### src/rtl/fsm_control_lectura.sv
// Read-side controller of the filter memory interface: streams one window band of
// image rows into the window buffer, hands off to the write FSM and steps the band down.
module fsm_control_lectura #(
    parameter int ANCHO_DIR     = 16,
    parameter int COLUMNAS      = 64,
    parameter int FILAS_VENTANA = 3,
    parameter int FILAS_IMAGEN  = 64,
    parameter int LAT_MEM       = 1
) (
    input  logic                               clk,
    input  logic                               reset,
    input  logic                               i_iniciar_lectura,
    input  logic [ANCHO_DIR-1:0]               i_dir_base_imagen,
    input  logic                               i_bus_escritura_activo,
    input  logic                               i_fila_completa_escrita,
    output logic [ANCHO_DIR-1:0]               o_dir_lectura,
    output logic                               o_leer_mem,
    output logic                               o_dato_valido,
    output logic [$clog2(FILAS_VENTANA)-1:0]   o_fila_ventana,
    output logic [$clog2(COLUMNAS)-1:0]        o_columna_ventana,
    output logic                               o_iniciar_escritura,
    output logic                               o_ocupado,
    output logic                               o_lectura_terminada
);

    localparam int FILA_W = $clog2(FILAS_VENTANA);
    localparam int COL_W  = $clog2(COLUMNAS);
    localparam int FB_W   = $clog2(FILAS_IMAGEN);
    localparam int LAT_W  = (LAT_MEM > 1) ? $clog2(LAT_MEM) : 1;

    localparam logic [COL_W-1:0]  COL_ULT  = COL_W'(COLUMNAS - 1);
    localparam logic [FILA_W-1:0] FILA_ULT = FILA_W'(FILAS_VENTANA - 1);
    localparam logic [FB_W-1:0]   FB_ULT   = FB_W'(FILAS_IMAGEN - FILAS_VENTANA);
    localparam logic [LAT_W-1:0]  LAT_ULT  = LAT_W'(LAT_MEM - 1);

    typedef enum logic [2:0] {
        E_INICIO     = 3'd0,
        E_CARGA      = 3'd1,
        E_LEER       = 3'd2,
        E_DRENAR     = 3'd3,
        E_ESPERA_ESC = 3'd4,
        E_AVANZAR    = 3'd5,
        E_FIN        = 3'd6
    } estado_t;

    estado_t              r_estado,       w_estado_sig;
    logic [ANCHO_DIR-1:0] r_base_img,     w_base_img;
    logic [FB_W-1:0]      r_fila_base,    w_fila_base;
    logic [FILA_W-1:0]    r_fila,         w_fila;
    logic [COL_W-1:0]     r_col,          w_col;
    logic [LAT_W-1:0]     r_cnt_lat,      w_cnt_lat;
    logic                 r_primer_ciclo, w_primer_ciclo;
    logic                 w_leer;
    logic [ANCHO_DIR-1:0] w_desplazamiento;

    always_ff @(posedge clk) begin
        if (reset) begin
            r_estado       <= E_INICIO;
            r_base_img     <= '0;
            r_fila_base    <= '0;
            r_fila         <= '0;
            r_col          <= '0;
            r_cnt_lat      <= '0;
            r_primer_ciclo <= 1'b0;
        end else begin
            r_estado       <= w_estado_sig;
            r_base_img     <= w_base_img;
            r_fila_base    <= w_fila_base;
            r_fila         <= w_fila;
            r_col          <= w_col;
            r_cnt_lat      <= w_cnt_lat;
            r_primer_ciclo <= w_primer_ciclo;
        end
    end

    always_comb begin
        w_estado_sig        = r_estado;
        w_base_img          = r_base_img;
        w_fila_base         = r_fila_base;
        w_fila              = r_fila;
        w_col               = r_col;
        w_cnt_lat           = r_cnt_lat;
        w_primer_ciclo      = r_primer_ciclo;
        w_leer              = 1'b0;
        o_iniciar_escritura = 1'b0;
        o_lectura_terminada = 1'b0;
        case (r_estado)
            E_INICIO: begin
                if (i_iniciar_lectura) w_estado_sig = E_CARGA;
            end
            E_CARGA: begin
                w_base_img   = i_dir_base_imagen;
                w_fila_base  = '0;
                w_fila       = '0;
                w_col        = '0;
                w_estado_sig = E_LEER;
            end
            E_LEER: begin
                // While the write side owns the bus nothing moves, so the address simply holds.
                w_leer = !i_bus_escritura_activo;
                if (w_leer) begin
                    if (r_col == COL_ULT) begin
                        w_col = '0;
                        if (r_fila == FILA_ULT) begin
                            w_cnt_lat    = '0;
                            w_estado_sig = E_DRENAR;
                        end else begin
                            w_fila = r_fila + 1'b1;
                        end
                    end else begin
                        w_col = r_col + 1'b1;
                    end
                end
            end
            E_DRENAR: begin
                if (r_cnt_lat == LAT_ULT) begin
                    w_primer_ciclo = 1'b1;
                    w_estado_sig   = E_ESPERA_ESC;
                end else begin
                    w_cnt_lat = r_cnt_lat + 1'b1;
                end
            end
            E_ESPERA_ESC: begin
                o_iniciar_escritura = r_primer_ciclo;
                w_primer_ciclo      = 1'b0;
                if (i_fila_completa_escrita) w_estado_sig = E_AVANZAR;
            end
            E_AVANZAR: begin
                if (r_fila_base == FB_ULT) begin
                    w_estado_sig = E_FIN;
                end else begin
                    w_fila_base  = r_fila_base + 1'b1;
                    w_fila       = '0;
                    w_col        = '0;
                    w_estado_sig = E_LEER;
                end
            end
            E_FIN: begin
                o_lectura_terminada = 1'b1;
                w_estado_sig        = E_INICIO;
            end
            default: w_estado_sig = E_INICIO;
        endcase
    end

    // Address arithmetic is done at ANCHO_DIR width so it wraps naturally.
    assign w_desplazamiento = (ANCHO_DIR'(r_fila_base) + ANCHO_DIR'(r_fila)) * ANCHO_DIR'(COLUMNAS)
                            + ANCHO_DIR'(r_col);
    assign o_dir_lectura    = r_base_img + w_desplazamiento;
    assign o_leer_mem       = w_leer;
    assign o_ocupado        = (r_estado != E_INICIO);

    genvar gi;
    generate
        for (gi = 0; gi < LAT_MEM; gi++) begin : g_etapa
            logic              r_valido;
            logic [FILA_W-1:0] r_fila_t;
            logic [COL_W-1:0]  r_col_t;
            logic              w_valido_ent;
            logic [FILA_W-1:0] w_fila_ent;
            logic [COL_W-1:0]  w_col_ent;

            if (gi == 0) begin : g_entrada
                assign w_valido_ent = w_leer;
                assign w_fila_ent   = r_fila;
                assign w_col_ent    = r_col;
            end else begin : g_cadena
                assign w_valido_ent = g_etapa[gi-1].r_valido;
                assign w_fila_ent   = g_etapa[gi-1].r_fila_t;
                assign w_col_ent    = g_etapa[gi-1].r_col_t;
            end

            always_ff @(posedge clk) begin
                if (reset) begin
                    r_valido <= 1'b0;
                    r_fila_t <= '0;
                    r_col_t  <= '0;
                end else begin
                    r_valido <= w_valido_ent;
                    r_fila_t <= w_fila_ent;
                    r_col_t  <= w_col_ent;
                end
            end
        end
    endgenerate

    assign o_dato_valido     = g_etapa[LAT_MEM-1].r_valido;
    assign o_fila_ventana    = g_etapa[LAT_MEM-1].r_fila_t;
    assign o_columna_ventana = g_etapa[LAT_MEM-1].r_col_t;

endmodule

### config.mk
export PLATFORM = asap7
export DESIGN_NAME = fsm_control_lectura
export DESIGN_NICKNAME = d
export VERILOG_FILES = /design/src/rtl/fsm_control_lectura.sv
export SDC_FILE = /design/constraint.sdc
export NUM_CORES = 1
export LEC_CHECK = 0
export BUFFER_PORTS_ARGS = -buffer_cell BUFx3_ASAP7_75t_R
export CORE_MARGIN = 1
export CORE_UTILIZATION = 45
export CORNER = WC
export CTS_BUF_LIST = BUFx8_ASAP7_75t_R
export DETAILED_ROUTE_END_ITERATION = 7
export HOLD_SLACK_MARGIN = 3.0
export PLACE_DENSITY = 0.67
export SLEW_MARGIN = 0
export SYNTH_ARGS = -nofsm -noshare
export SYNTH_HDL_FRONTEND = slang
export SYNTH_SLANG_ARGS = --single-unit
export TNS_END_PERCENT = 1
### constraint.sdc
# times in ps, capacitances in fF
create_clock -name clk -period 1280 [get_ports clk]
set_input_delay 256 -clock clk [delete_from_list [all_inputs] [get_ports clk]]
set_output_delay 256 -clock clk [all_outputs]
set_load 5 [all_outputs]
### asap7_excerpts/config.mk
# Excerpt of asap7/config.mk
# A value set with ?= is a default, which the design's own settings replace.
export DONT_USE_CELLS          = *x1p*_ASAP7* *xp*_ASAP7*
export DONT_USE_CELLS          += SDF* ICG*
export MIN_ROUTING_LAYER       ?= M2
export MIN_CLK_ROUTING_LAYER   ?= M4
export MAX_ROUTING_LAYER       ?= M7
### asap7_excerpts/tech.lef
# Excerpt of asap7/lef/asap7_tech_1x_201209.lef
LAYER M1
  TYPE ROUTING ;
  DIRECTION VERTICAL ;
  PITCH 0.036 ;
  WIDTH 0.018 ;
END M1
LAYER M2
  TYPE ROUTING ;
  DIRECTION HORIZONTAL ;
  WIDTH 0.018 ;
  PITCH 0.045 0.036 ;
END M2
LAYER M3
  TYPE ROUTING ;
  DIRECTION VERTICAL ;
  PITCH 0.036 ;
  WIDTH 0.018 ;
END M3
LAYER M4
  TYPE ROUTING ;
  DIRECTION HORIZONTAL ;
  PITCH 0.048 ;
  WIDTH 0.024 ;
END M4
LAYER M5
  TYPE ROUTING ;
  DIRECTION VERTICAL ;
  PITCH 0.048 ;
  WIDTH 0.024 ;
END M5
LAYER M6
  TYPE ROUTING ;
  DIRECTION HORIZONTAL ;
  PITCH 0.064 ;
  WIDTH 0.032 ;
END M6
LAYER M7
  TYPE ROUTING ;
  DIRECTION VERTICAL ;
  PITCH 0.064 ;
  WIDTH 0.032 ;
  TYPE ROUTING ;
  DIRECTION VERTICAL ;
END M7
# Excerpt of asap7/lef/asap7sc7p5t_28_R_1x_220121a.lef
SITE asap7sc7p5t
  CLASS CORE ;
  SIZE 0.054 BY 0.270 ;
END asap7sc7p5t
### asap7_excerpts/setRC.tcl
# Excerpt of asap7/setRC.tcl
# kohm/um and fF/um, for estimates until the routed wires are extracted.
set_layer_rc -layer M2 -resistance 4.62311E-02 -capacitance 1.84542E-01
set_layer_rc -layer M3 -resistance 3.63251E-02 -capacitance 1.53955E-01
set_layer_rc -layer M4 -resistance 2.03083E-02 -capacitance 1.89434E-01
set_layer_rc -layer M5 -resistance 1.93005E-02 -capacitance 1.71593E-01
set_layer_rc -layer M6 -resistance 1.18619E-02 -capacitance 1.76146E-01
set_layer_rc -layer M7 -resistance 1.25311E-02 -capacitance 1.47030E-01
set_wire_rc -signal -resistance 3.23151E-02 -capacitance 1.73323E-01
set_wire_rc -clock -resistance 5.13971E-02 -capacitance 1.44549E-01
### asap7_excerpts/cells.lib
/* An excerpt, not the whole library; the values are those that the flow read. It holds, for a
   selection of cell families, the type with the most total area after synthesis of run 1. Some
   cells of the worst setup path after layout of run 1 are included. Delay tables are given for some
   arcs of that path, cut to the rows and columns near its slews and loads. Where several tables fit
   an arc's edges, the slowest sets its delay; tables that set no delay on this path are left out.
   The other tables are samples, cut to their first index points. All files have the units and
   conditions of the first. Everything else is left out. */
/* asap7/lib/NLDM/asap7sc7p5t_INVBUF_RVT_SS_nldm_220122.lib.gz */
library (asap7sc7p5t_INVBUF_RVT_SS_nldm_211120) {
  delay_model : table_lookup;
  capacitive_load_unit (1,ff);
  leakage_power_unit : "1pW";
  time_unit : "1ps";
  voltage_unit : "1V";
  nom_temperature : 100;
  nom_voltage : 0.63;
  operating_conditions (PVT_0P63V_100C) {
    process : 1;
    temperature : 100;
    voltage : 0.63;
  }
  lu_table_template (delay_template_7x7_x1) {
    variable_1 : input_net_transition;
    variable_2 : total_output_net_capacitance;
  }
  cell (BUFx3_ASAP7_75t_R) {
    area : 0.08748;
    pin (Y) {
      direction : output;
      function : "A";
      timing () {
        related_pin : "A";
        timing_sense : positive_unate;
        timing_type : combinational;
        cell_fall (delay_template_7x7_x1) {
          index_1 ("5, 10, 20, 40");
          index_2 ("2.88, 5.76");
          values ( \
            "28.1881, 33.8516", \
            "29.8185, 35.4588", \
            "33.4763, 39.1304", \
            "40.4033, 46.0787" \
          );
        }
      }
    }
    pin (A) {
      direction : input;
      capacitance : 0.587707;
      rise_capacitance : 0.587656;
      fall_capacitance : 0.587707;
    }
  }
}
/* asap7/lib/NLDM/asap7sc7p5t_OA_RVT_SS_nldm_211120.lib.gz */
library (asap7sc7p5t_OA_RVT_SS_nldm_211120) {
  cell (OA211x2_ASAP7_75t_R) {
    area : 0.11664;
    leakage_power () {
      value : 2244.72;
    }
    pin (Y) {
      direction : output;
      function : "(A1 * B * C) + (A2 * B * C)";
    }
    pin (A1) {
      direction : input;
      capacitance : 0.452518;
      rise_capacitance : 0.450054;
      fall_capacitance : 0.452518;
    }
    pin (A2) {
      direction : input;
      capacitance : 0.481403;
      rise_capacitance : 0.481403;
      fall_capacitance : 0.480953;
    }
    pin (B) {
      direction : input;
      capacitance : 0.364942;
      rise_capacitance : 0.364942;
      fall_capacitance : 0.359935;
    }
    pin (C) {
      direction : input;
      capacitance : 0.375156;
      rise_capacitance : 0.375156;
      fall_capacitance : 0.368269;
    }
  }
}
/* asap7/lib/NLDM/asap7sc7p5t_SEQ_RVT_SS_nldm_220123.lib */
library (asap7sc7p5t_SEQ_RVT_SS_nldm_220123) {
  power_lut_template (passive_power_template_7x1) {
    variable_1 : input_transition_time;
  }
  cell (DFFHQNx1_ASAP7_75t_R) {
    area : 0.2916;
    leakage_power () {
      value : 3148.24;
    }
    pin (QN) {
      direction : output;
      function : "IQN";
    }
    pin (CLK) {
      direction : input;
      capacitance : 0.446638;
      rise_capacitance : 0.446567;
      fall_capacitance : 0.446638;
      internal_power () {
        when : "(!D * !QN)";
        fall_power (passive_power_template_7x1) {
          index_1 ("5, 10, 20");
          values ( \
            "0.451302, 0.449199, 0.445102" \
          );
        }
      }
    }
    pin (D) {
      direction : input;
      capacitance : 0.524726;
      rise_capacitance : 0.524726;
      fall_capacitance : 0.518657;
    }
    ff (IQN,IQNN) {
      clocked_on : "CLK";
      next_state : "!D";
    }
  }
}
/* asap7/lib/NLDM/asap7sc7p5t_SIMPLE_RVT_SS_nldm_211120.lib.gz */
library (asap7sc7p5t_SIMPLE_RVT_SS_nldm_211120) {
  lu_table_template (delay_template_7x7_x1) {
    variable_1 : input_net_transition;
    variable_2 : total_output_net_capacitance;
  }
  cell (FAx1_ASAP7_75t_R) {
    area : 0.20412;
    pin (CON) {
      direction : output;
      function : "(!A * !B) + (!A * !CI) + (!B * !CI)";
      timing () {
        related_pin : "CI";
        timing_sense : negative_unate;
        timing_type : combinational;
        when : "(!A * B)";
        cell_rise (delay_template_7x7_x1) {
          index_1 ("40, 80");
          index_2 ("2.88, 5.76");
          values ( \
            "66.3862, 103.154", \
            "78.7871, 115.905" \
          );
        }
      }
    }
    pin (SN) {
      direction : output;
      function : "(A * B * !CI) + (A * !B * CI) + (!A * B * CI) + (!A * !B * !CI)";
    }
    pin (A) {
      direction : input;
      capacitance : 1.68142;
      rise_capacitance : 1.68142;
      fall_capacitance : 1.67812;
    }
    pin (B) {
      direction : input;
      capacitance : 1.83977;
      rise_capacitance : 1.83875;
      fall_capacitance : 1.83977;
    }
    pin (CI) {
      direction : input;
      capacitance : 1.3961;
      rise_capacitance : 1.3915;
      fall_capacitance : 1.3961;
    }
  }
  cell (NAND2x1_ASAP7_75t_R) {
    area : 0.08748;
    leakage_power () {
      value : 1019.9;
    }
    pin (Y) {
      direction : output;
      function : "(!A) + (!B)";
    }
    pin (A) {
      direction : input;
      capacitance : 0.924899;
      rise_capacitance : 0.924899;
      fall_capacitance : 0.89242;
    }
    pin (B) {
      direction : input;
      capacitance : 0.924444;
      rise_capacitance : 0.924352;
      fall_capacitance : 0.924444;
    }
  }
  cell (NOR2x1_ASAP7_75t_R) {
    area : 0.08748;
    pin (Y) {
      direction : output;
      function : "(!A * !B)";
      timing () {
        related_pin : "A";
        timing_sense : negative_unate;
        timing_type : combinational;
        cell_fall (delay_template_7x7_x1) {
          index_1 ("80, 160, 320");
          index_2 ("1.44, 2.88");
          values ( \
            "38.8807, 49.1963", \
            "54.0087, 68.5181", \
            "75.7201, 95.4401" \
          );
        }
      }
    }
    pin (A) {
      direction : input;
      capacitance : 0.940205;
      rise_capacitance : 0.913092;
      fall_capacitance : 0.940205;
    }
    pin (B) {
      direction : input;
      capacitance : 0.955654;
      rise_capacitance : 0.955654;
      fall_capacitance : 0.953931;
    }
  }
  cell (OR4x1_ASAP7_75t_R) {
    area : 0.10206;
    pin (Y) {
      direction : output;
      function : "(A) + (B) + (C) + (D)";
      timing () {
        related_pin : "D";
        timing_sense : positive_unate;
        timing_type : combinational;
        cell_fall (delay_template_7x7_x1) {
          index_1 ("20, 40, 80");
          index_2 ("0.72, 1.44, 2.88");
          values ( \
            "59.705, 66.0229, 76.118", \
            "62.8918, 69.2171, 79.3043", \
            "68.3739, 74.7798, 84.9038" \
          );
        }
      }
    }
    pin (A) {
      direction : input;
      capacitance : 0.553988;
      rise_capacitance : 0.553988;
      fall_capacitance : 0.55117;
    }
    pin (B) {
      direction : input;
      capacitance : 0.50988;
      rise_capacitance : 0.503481;
      fall_capacitance : 0.50988;
    }
    pin (C) {
      direction : input;
      capacitance : 0.505853;
      rise_capacitance : 0.497947;
      fall_capacitance : 0.505853;
    }
    pin (D) {
      direction : input;
      capacitance : 0.524946;
      rise_capacitance : 0.515291;
      fall_capacitance : 0.524946;
    }
  }
  cell (XNOR2x2_ASAP7_75t_R) {
    area : 0.16038;
    leakage_power () {
      value : 3279.96;
    }
    pin (Y) {
      direction : output;
      function : "(A * B) + (!A * !B)";
    }
    pin (A) {
      direction : input;
      capacitance : 0.902191;
      rise_capacitance : 0.901377;
      fall_capacitance : 0.902191;
    }
    pin (B) {
      direction : input;
      capacitance : 0.858791;
      rise_capacitance : 0.858791;
      fall_capacitance : 0.773648;
    }
  }
}
The excerpt's cells in the synthesized netlist of run 1
cells by type
  library cell                   count  area (um2)
  DFFHQNx1                       43     12.539
  OA211x2                        26     3.033
  NAND2x1                        33     2.887
  XNOR2x2                        18     2.887
  NOR2x1                         19     1.662
  OR4x1                          8      0.816
  FAx1                           2      0.408
  BUFx3                          2      0.175
  types not in the excerpt (26)  213    19.829
  total                          364    44.236

Slew, load and delay along the final worst setup path of run 1
Extracted parasitics: loads include the wires, and delays are computed at the effective capacitance, not at the whole load.

start of the path
  path type = register to output
  clock arrival at the launching flip-flop = 68.0 ps

arc by arc
  library cell  arc        edge in and out  wire delay to the input (ps)  input slew (ps)  load capacitance (fF)  cell delay (ps)
  DFFHQNx1      CLK -> QN  rise -> rise     0.0                           24.3             6.30                   120.3
  NOR2x1        A -> Y     rise -> fall     0.5                           107.4            1.46                   44.2
  FAx1          CI -> CON  fall -> rise     0.1                           43.2             5.17                   96.2
  FAx1          CON -> SN  rise -> fall     0.0                           177.3            2.05                   64.3
  XNOR2x2       B -> Y     fall -> fall     0.1                           102.3            3.40                   66.6
  OR5x1         E -> Y     fall -> fall     0.3                           30.8             0.62                   74.4
  AO33x2        B2 -> Y    fall -> fall     0.1                           26.2             0.81                   62.1
  OR4x1         D -> Y     fall -> fall     0.1                           21.1             2.66                   74.5
  OA211x2       B -> Y     fall -> fall     0.3                           43.0             0.55                   61.9
  OR3x1         B -> Y     fall -> fall     0.0                           20.5             0.69                   45.5
  BUFx3         A -> Y     fall -> fall     0.1                           18.8             5.12                   37.2

end of the path
  data arrival time = 817.3 ps
  data required time = 1,024.0 ps
  slack = 206.7 ps

==> results.toml, run 1 <==
[logic_synthesis]
avgSynthCellArea_um2 = 0.122
synth_cells = 364
yosys_warnings = 1
synth_fp_nets = 387
netlist_area_um2 = 44.2
ys_seq_elements = 43
synth_top_flop_cell = "DFFHQNx1"
synthArstFlopShare_pct = 0
yosysUniqueCellTypes = 34
ys_seq_area_share_pct = 28.3

[cts]
htreeDepth = 2
cts_root_buf = "BUFx8"
ctsHoldBuffers = 0
cts_tree = "built"
path_clk_slew_ps = 26
cts_buffer_depth = 2
cts_made_buffers = 5
cts_setup_buffers = 0
clk_latency_ps = 69
cts_num_sinks = 43
post_cts_resized = 0

[timing]
tns_ps = 0
hold_viol = 0
post-route-period-util_pct = 83.8
finalCriticalPeriod_ps = 1073
tightest_slew_ps = 221
fmax_mhz = 932
slew_violations = 0
finalSetupViolCount = 0
setup_ws_ps = 207
rsz0062_at_grt = "no"
fin_worst_skew_ps = 3.56
relSlewSlack_pct = 30.8

[worst_setup_path]
cpPeakStageDelay_ps = 160
r2r_cells = 7
crit_path_end_kind = "output port"
crit_chain = "NOR2x1 -> FAx1 -> XNOR2x2 -> OR5x1 -> AO33x2 -> OR4x1 -> OA211x2 -> OR3x1 -> BUFx3"
rr_endpoint = "g_etapa[0].w_fila_ent[1]$_SDFFE_PP0P_"
regToRegSetupSlack_ps = 778
worstPathRequired_ps = 1024
start_kind = "flop"
arrival_ps = 817
critPathMaxFanout = 8
r2r-start = "g_etapa[0].w_col_ent[0]$_SDFFE_PP0P_"
crit_family = "simple AND/OR/NAND/NOR gates"
slowest_stage = "FAx1"
cp_num_buf_inv = 1
crit_type = "flop to output port"

[pwr]
p_total_w = 0.000153
p_per_area_mw_per_mm2 = 3180
peakVddDrop_mv = 0.934
p_leak_nw = 660

[min_path]
worstHoldPathCells = 1
hp-start = "g_etapa[0].w_fila_ent[1]$_SDFFE_PP0P_"
min_path_type = "flop to flop"
holdPathEnd = "o_fila_ventana[1]$_SDFF_PP0_"

[drt]
drtIter0Drc = 94
wl_m4_um = 56
drt_pass1_iterations = 4
drt_drc_violations_left = 0
m2Wirelength_um = 322
wl_um = 766
route.m3.wl_um = 354
viasPerCell = 6.71
ant_nets = 0
routedWlPerCell_um = 1.70
dr_total_vias = 3021

[floorplanning]
die-area_um2 = 142
fp.dieW_um = 11.9
die_h_um = 11.9
rows = 36
core_area_um2 = 96.1
pin_count = 50
start_util_pct = 46.1

[layout]
antennaDiodeCount = 0
mostFrequentLayoutCell = "BUFx3"
nets = 400
mostFrequentLayoutCells = "BUFx3 (49), DFFHQNx1 (43), INVx1 (36)"
fin_util_pct = 50.2
finalNonFillerCells = 450
synthToLayoutAreaGrowth_pct = 9.03
drive_gt1_share_pct = 44.2

[placement]
pre_cts_ws_ps = 280
io_buffers = 49
dp_cells = 442
place_congestion = 0.501
dpl.hpwl_um = 573

[global_routing]
grt_pass1_vias = 2890
grt_use_m2_pct = 15.4
grtUsagem4_pct = 2.46
grt_pass1_wl_mm = 1.26
gr-total-overflow = 0
busiest_layer = "M2"
gr-usage-m3_pct = 13.3
grt.total_usage_pct = 6.83
grt_max_degree = 34

[flow_run]
max_cap_violations = 0

[run_status]
status = "finished clean"
[cell families (layout without fill, tap and decap cells)]
logic type,after synthesis,count (layout),share of synthesized area [%]
buffers and inverters,80,94,11.6
AND/OR/NAND/NOR,119,119,24.4
AO/OA/AOI/OAI,82,82,21.4
flip-flops,43,43,28.3
adder cells (fa/ha/maj),9,9,3.00
XOR/XNOR,31,31,11.3
[area by class of cell]
type | count | area, µm²
multi-input combinational | 241 | 26.6
tap | 72 | 2.10
sequential | 43 | 12.5
fill | 518 | 47.8
clock buffer | 5 | 0.875
clock inverter | 3 | 0.190
timing repair buffer | 51 | 4.43
inverter | 35 | 1.53
[where the power goes]
| group | total, W | switching [W] | leakage, nW | internal (W) |
|---|---|---|---|---|
| Combinational | 0.0000769 | 0.0000368 | 530 | 0.0000397 |
| Clock | 0.0000219 | 0.0000109 | 19.0 | 0.0000110 |
| Sequential | 0.0000544 | 0.0000116 | 112 | 0.0000427 |
[layer usage]
metal / part of all wire (%) / vias to the layer above
M1: - / 1229
M2: 42 / 1629
M3: 46 / 130
M4: 7.3 / 33
M5: 4.2 / 0
M6: 0 / 0
M7: 0 / -
[state kept, by name, indices dropped and copies added (netlist names)]
register / cells
r_base_img: 16
o_dato_valido: 1
o_fila_ventana: 2
r_primer_ciclo: 1
r_fila_base: 6
g_etapa.w_col_ent: 6
g_etapa.w_fila_ent: 2
o_columna_ventana: 6
r_estado: 3
[synthesized netlist by cell type (7+ instances only)]
cell type / count / share of area [%]
DFFHQNx1: 43 / 28
OR3x1: 13 / 2.6
OR4x1: 8 / 1.8
NOR2x1: 19 / 3.8
OA211x2: 26 / 6.9
XOR2x2: 11 / 4.0
OA21x2: 14 / 3.2
AOI21x1: 9 / 2.4
AND2x2: 13 / 2.6
XNOR2x2: 18 / 6.5
BUFx2: 39 / 6.4
AND3x1: 11 / 2.2
NAND2x1: 33 / 6.5
OR2x2: 13 / 2.6
AO21x1: 15 / 3.0
INVx1: 35 / 3.5
MAJx2: 7 / 2.1
[worst max path at each step]
stage	startpoint	endpoint	slack, ps	cells past startpoint
after floorplan	g_etapa[0].w_fila_ent[0]$_SDFFE_PP0P_	o_dir_lectura[12]	366	9
after global placement	g_etapa[0].w_fila_ent[0]$_SDFFE_PP0P_	o_dir_lectura[12]	295	9
after detailed placement	g_etapa[0].w_fila_ent[0]$_SDFFE_PP0P_	o_dir_lectura[12]	280	9
after CTS	g_etapa[0].w_fila_ent[0]$_SDFFE_PP0P_	o_dir_lectura[12]	201	9
after global routing	g_etapa[0].w_fila_ent[0]$_SDFFE_PP0P_	o_dir_lectura[12]	174	9
final	g_etapa[0].w_fila_ent[0]$_SDFFE_PP0P_	o_dir_lectura[12]	207	9
[stage by stage]
stage | cell area, µm² | hold slack (ps)
2_1_floorplan | 44.2 | 87.8
3_3_place_gp | 47.2 | 96.1
3_5_place_dp | 47.2 | 96.0
4_1_cts | 48.2 | 95.0
5_1_grt | 48.2 | 99.2
6_report | 48.2 | 98.3
[worst register-to-register path, delay by kind of cell (launching register included)]
kind / cells / stage delay, ps
compound gates: 2 / 43
buf+inv: 1 / 22
flops: 1 / 137
simple gates: 4 / 279
Power figures use the tool's default switching activity.
==> run 2, diff against run 1 <==
--- a/config.mk
+++ b/config.mk
@@ -12,7 +12,7 @@
 export CTS_BUF_LIST = BUFx8_ASAP7_75t_R
 export DETAILED_ROUTE_END_ITERATION = 7
 export HOLD_SLACK_MARGIN = 3.0
-export PLACE_DENSITY = 0.67
+export PLACE_DENSITY = 0.69
 export SLEW_MARGIN = 0
 export SYNTH_ARGS = -nofsm -noshare
 export SYNTH_HDL_FRONTEND = slang
==> constraint.sdc (replaced) <==
# times in ps, capacitances in fF
create_clock -name clk -period 893 [get_ports clk]
set_input_delay 178.6 -clock clk [delete_from_list [all_inputs] [get_ports clk]]
set_output_delay 178.6 -clock clk [all_outputs]
set_load 5 [all_outputs]
==> run 2 against run 1 <==
Effect of this change:
- die area stayed put
- clock skew is 0.43 ps lower
- flip-flop and latch count stayed put
- sequential share of layout area is 0.65 points lower
- global-route usage is 0.12 points higher
- non-clock buffer count is 14 higher
- register-to-register slack worse by 420 ps
- worst hold slack better by 16 ps
- final area is 2.6% higher
- cell count is 3.1% higher
- critical path depth is 1 higher
- critical path type unchanged
==> results.toml, run 2 (same netlist as run 1, synthesis figures left out) <==
[run_status]
status = "finished clean"

[timing]
post-route-period-util_pct = 97.8
slew_violations = 0
tns_ps = 0
rsz0062_at_grt = "yes"
setup_ws_ps = 19.9
finalSetupViolCount = 0
fin_worst_skew_ps = 3.13
hold_viol = 0
relSlewSlack_pct = 26.5
fmax_mhz = 1150
tightest_slew_ps = 235
finalCriticalPeriod_ps = 873

[cts]
cts_tree = "built"
cts_root_buf = "BUFx8"
ctsHoldBuffers = 0
cts_num_sinks = 43
cts_buffer_depth = 2
cts_made_buffers = 5
htreeDepth = 2
clk_latency_ps = 70
path_clk_slew_ps = 26

[worst_setup_path]
slowest_stage = "DFFHQNx1"
arrival_ps = 695
worstPathRequired_ps = 714
crit_path_end_kind = "output port"
crit_type = "flop to output port"
cp_num_buf_inv = 2
path_common_cell = "BUFx3"
crit_chain = "NOR2x1 -> FAx1 -> BUFx3 -> XNOR2x2 -> OR5x1 -> AO33x2 -> OR4x1 -> OA211x2 -> OR3x1 -> BUFx3"
crit_family = "simple AND/OR/NAND/NOR gates"
cpPeakStageDelay_ps = 86
start_kind = "flop"
critPathMaxFanout = 4

[placement]
io_buffers = 49
dpl.hpwl_um = 564
place_congestion = 0.503
pre_cts_ws_ps = 10.6

[global_routing]
grtUsagem4_pct = 2.75
grt.total_usage_pct = 6.95
grt_pass1_wl_mm = 1.28
grt_pass1_vias = 2939
grt_max_degree = 25
grt_use_m2_pct = 15.7
gr-usage-m3_pct = 13.3
busiest_layer = "M2"
gr-total-overflow = 0

[drt]
viasPerCell = 6.61
ant_nets = 0
drtIter0Drc = 79
wl_um = 767
drt_pass1_iterations = 4
routedWlPerCell_um = 1.65
drt_drc_violations_left = 0
dr_total_vias = 3066

[floorplanning]
start_util_pct = 46.1
rows = 36
fp.dieW_um = 11.9
pin_count = 50
die_h_um = 11.9
core_area_um2 = 96.1
die-area_um2 = 142

[pwr]
p_leak_nw = 688
peakVddDrop_mv = 2.02
p_per_area_mw_per_mm2 = 4540
p_total_w = 0.000224

[layout]
top_register = "r_base_img"
synthToLayoutAreaGrowth_pct = 11.8
mostFrequentLayoutCell = "BUFx3"
antennaDiodeCount = 0
fin_util_pct = 51.5
largest_reg_flops = 16
mostFrequentLayoutCells = "BUFx3 (51), DFFHQNx1 (43), INVx1 (34)"
nets = 414
nFillCells = 515
drive_gt1_share_pct = 46.7

[min_path]
min_path_type = "flop to flop"

[flow_run]
max_cap_violations = 0
[run 2: changes by cell type in the layout (fill, tap and decap cells not counted)]
cell / change
BUFx2: +12
BUFx3: +2
BUFx8: +1
INVx1: -2
INVx3: +1
INVx4: -1
INVx6: +1
[run 2: final timing paths]
path | startpoint | endpoint | slack [ps] | cells past startpoint
worst min register to register | g_etapa[0].w_fila_ent[1]$_SDFFE_PP0P_ | o_fila_ventana[1]$_SDFF_PP0_ | 114 | 2
worst max register to register | r_estado[1]$_SDFFE_PP0P_ | r_fila_base[2]$_SDFFE_PP0P_ | 360 | 5
worst min-delay path | g_etapa[0].w_fila_ent[1]$_SDFFE_PP0P_ | o_fila_ventana[1]$_SDFF_PP0_ | 114 | 2
worst max-delay path | r_fila_base[0]$_SDFFE_PP0P_ | o_dir_lectura[12] | 20 | 10
[run 2: metrics by stage]
step | hold WS, ps | instances | instance area, µm²
global route | 118 | 464 | 49.5
global placement | 108 | 447 | 47.5
finish | 114 | 464 | 49.5
detailed placement | 109 | 447 | 47.5
CTS | 114 | 460 | 49.2
floorplan | 87.8 | 364 | 44.2
[run 2: worst min-delay path: cells and delay by family (launching register included)]
kind	cells	cell delay [ps]
buffers and inverters	1	38
flip-flops	1	82
AND/OR/NAND/NOR	1	18
[run 2: final cells by class]
cell class	instances	area, µm²	share of cell area [%]
clock buffer	6	1.05	2.12
clock inverter	2	0.190	0.383
inverter	35	1.55	3.12
multi-input combinational	241	26.6	53.7
sequential	43	12.5	25.3
tap	72	2.10	4.24
timing repair buffer	65	5.48	11.1
[run 2: where the power goes]
group	internal (W)	switching (W)	leakage (nW)	total (W)
clock	0.0000189	0.0000167	23.0	0.0000357
combinational	0.0000576	0.0000543	553	0.000112
sequential	0.0000611	0.0000150	112	0.0000763
total	0.000138	0.0000860	688	0.000224
[run 2: repair_timing]
| action | in CTS | in global routing |
|---|---|---|
| pin swaps | 3 | 8 |
| resized for setup | 1 | 0 |
| setup buffers | 5 | 4 |
| setup endpoints to repair | 3 | 1 |
[run 2: per-layer routing]
layer | routed length (µm) | part of all wire [%]
M7 | 0 | 0
M6 | 0 | 0
M5 | 30 | 3.9
M4 | 66 | 8.6
M3 | 359 | 47
M2 | 310 | 40
==> run 3, diff against run 2 <==
--- a/config.mk
+++ b/config.mk
@@ -6,10 +6,11 @@
 export NUM_CORES = 1
 export LEC_CHECK = 0
 export BUFFER_PORTS_ARGS = -buffer_cell BUFx3_ASAP7_75t_R
+export CORE_ASPECT_RATIO = 1.5
 export CORE_MARGIN = 1
 export CORE_UTILIZATION = 45
 export CORNER = WC
-export CTS_BUF_LIST = BUFx8_ASAP7_75t_R
+export CTS_BUF_LIST = BUFx4_ASAP7_75t_R
 export DETAILED_ROUTE_END_ITERATION = 7
 export HOLD_SLACK_MARGIN = 3.0
 export PLACE_DENSITY = 0.69
==> run 3 against run 2 <==
Effect of this change:
- global-route usage fell by 0.35 points
- largest power group unchanged
- critical endpoint unchanged
- critical path depth unchanged
- combinational power about the same
- critical path type unchanged
==> results.toml, run 3 (same netlist as run 1, synthesis figures left out) <==
[run_status]
status = "finished clean"

[placement]
dp_cells = 463
place_congestion = 0.552
io_buffers = 49
dpl.hpwl_um = 571

[worst_setup_path]
slowest_stage = "DFFHQNx1"
worstPathRequired_ps = 714
path_common_cell = "BUFx3"
cpPeakStageDelay_ps = 92
crit_chain = "NOR2x1 -> FAx1 -> BUFx3 -> XNOR2x2 -> OR5x1 -> AO33x2 -> OR4x1 -> OA211x2 -> OR3x1 -> BUFx3"
crit_type = "flop to output port"
arrival_ps = 697
regToRegSetupSlack_ps = 359
critPathMaxFanout = 4
start_kind = "flop"
crit_path_end_kind = "output port"

[pwr]
power_frac_seq_pct = 35.3
p_sw_share_pct = 40.1
p_comb_share_pct = 52.5
clock_power_share_pct = 12.3
p_total_w = 0.000215
peakVddDrop_mv = 0.948
internal-power_w = 0.000128
p_leak_nw = 678
p_per_area_mw_per_mm2 = 4360
p_sw_w = 0.0000865

[drt]
ant_nets = 0
drtIter0Drc = 47
viasPerCell = 6.21
dr_total_vias = 2976
drt_drc_violations_left = 0
routedWlPerCell_um = 1.59
wl_um = 763
drt_pass1_iterations = 3

[cts]
ctsHoldBuffers = 0
cts_root_buf = "BUFx4"
clk_latency_ps = 84
cts_buffer_depth = 2
path_clk_slew_ps = 42
htreeDepth = 2
cts_tree = "built"
cts_num_sinks = 43
cts_made_buffers = 5

[layout]
largest_reg_flops = 16
synthToLayoutAreaGrowth_pct = 11.8
nets = 413
mostFrequentLayoutCell = "BUFx3"
regArea_um2 = 12.5
mostFrequentLayoutCells = "BUFx3 (51), DFFHQNx1 (43), INVx1 (33), NAND2x1 (33), OA211x2 (26)"
nFillCells = 525
multi_input_area_um2 = 26.6
antennaDiodeCount = 0
drive_gt1_share_pct = 46.8
finalNonFillerCells = 479
top_register = "r_base_img"

[timing]
holdWs_ps = 107
tns_ps = 0
hold_viol = 0
finalCriticalPeriod_ps = 875
finalSetupViolCount = 0
tightest_slew_ps = 265
rsz0062_at_grt = "yes"
fin_worst_skew_ps = 5.71
relSlewSlack_pct = 17.3
post-route-period-util_pct = 98.0
slew_violations = 0
fmax_mhz = 1140

[global_routing]
busiest_layer = "M3"
grt_max_degree = 25
gr-usage-m3_pct = 14.9
grt_pass1_vias = 2858
gr-total-overflow = 0
grt_pass1_wl_mm = 1.22
grt_use_m2_pct = 12.8
grtUsagem4_pct = 1.65
grt.total_usage_pct = 6.60

[floorplanning]
core_area_um2 = 95.6
pin_count = 50
rows = 44
start_util_pct = 46.3
fp.dieW_um = 10.1
die_h_um = 14.1
die-area_um2 = 143

[min_path]
min_path_type = "flop to flop"

[flow_run]
max_cap_violations = 0
run 3: through the flow:
step | worst slack, ps | instance area [µm²] | utilization [%]
3_5_place_dp | 10.6 | 48.0 | 50.2
2_1_floorplan | 56.7 | 44.2 | -
5_1_grt | -4.95 | 49.4 | 51.7
3_3_place_gp | 27.6 | 48.0 | 50.2
4_1_cts | 7.20 | 49.3 | 51.6
6_report | 17.6 | 49.4 | 51.7
run 3: worst paths after layout:
kind                                                            start                            to  cells after the start
worst max-delay path            g_etapa[0].w_fila_ent[0]$_SDFFE_PP0P_             o_dir_lectura[12]                     10
worst min-delay path            g_etapa[0].w_fila_ent[1]$_SDFFE_PP0P_  o_fila_ventana[1]$_SDFF_PP0_                      2
worst max register to register               r_estado[1]$_SDFFE_PP0P_    r_base_img[0]$_SDFFE_PP0P_                      5
worst min register to register  g_etapa[0].w_fila_ent[1]$_SDFFE_PP0P_  o_fila_ventana[1]$_SDFF_PP0_                      2
run 3: power by group through the flow:
stage	clock network, W	registers (W)	logic (W)
after global routing	0.0000283	0.0000771	0.000118
after detailed placement	0	0.0000781	0.000112
after floorplan	0	0.0000711	0.000106
after CTS	0.0000271	0.0000760	0.000113
after global placement	0	0.0000778	0.000112
final	0.0000264	0.0000760	0.000113
run 3: critical path, delay by kind of cell, from the launching register on:
kind	cells	cell delay (ps)
flops	1	92
fa+ha+maj	1	63
simple gates	4	202
buf+inv	2	76
xor+xnor	1	59
compound gates	2	119
run 3: routing by layer:
layer,routed length (µm),share of wire (%)
M2,278,36
M3,407,53
M4,45,5.9
M5,31,4.1
M6,0,0
M7,0,0
run 3: final cells by class:
| cell class | instances | area share [%] |
|---|---|---|
| Inverter | 35 | 3.16 |
| Sequential cell | 43 | 25.4 |
| Timing Repair Buffer | 64 | 10.9 |
| Clock buffer | 5 | 1.03 |
| Clock inverter | 3 | 0.590 |
| Multi-Input combinational cell | 241 | 53.7 |
| Tap cell | 88 | 5.19 |
run 3: what timing repair did:
item                       4_1_cts  5_1_grt
resized for setup                1        1
pin swaps                        2        3
setup buffers                    6        2
setup endpoints to repair        3        1
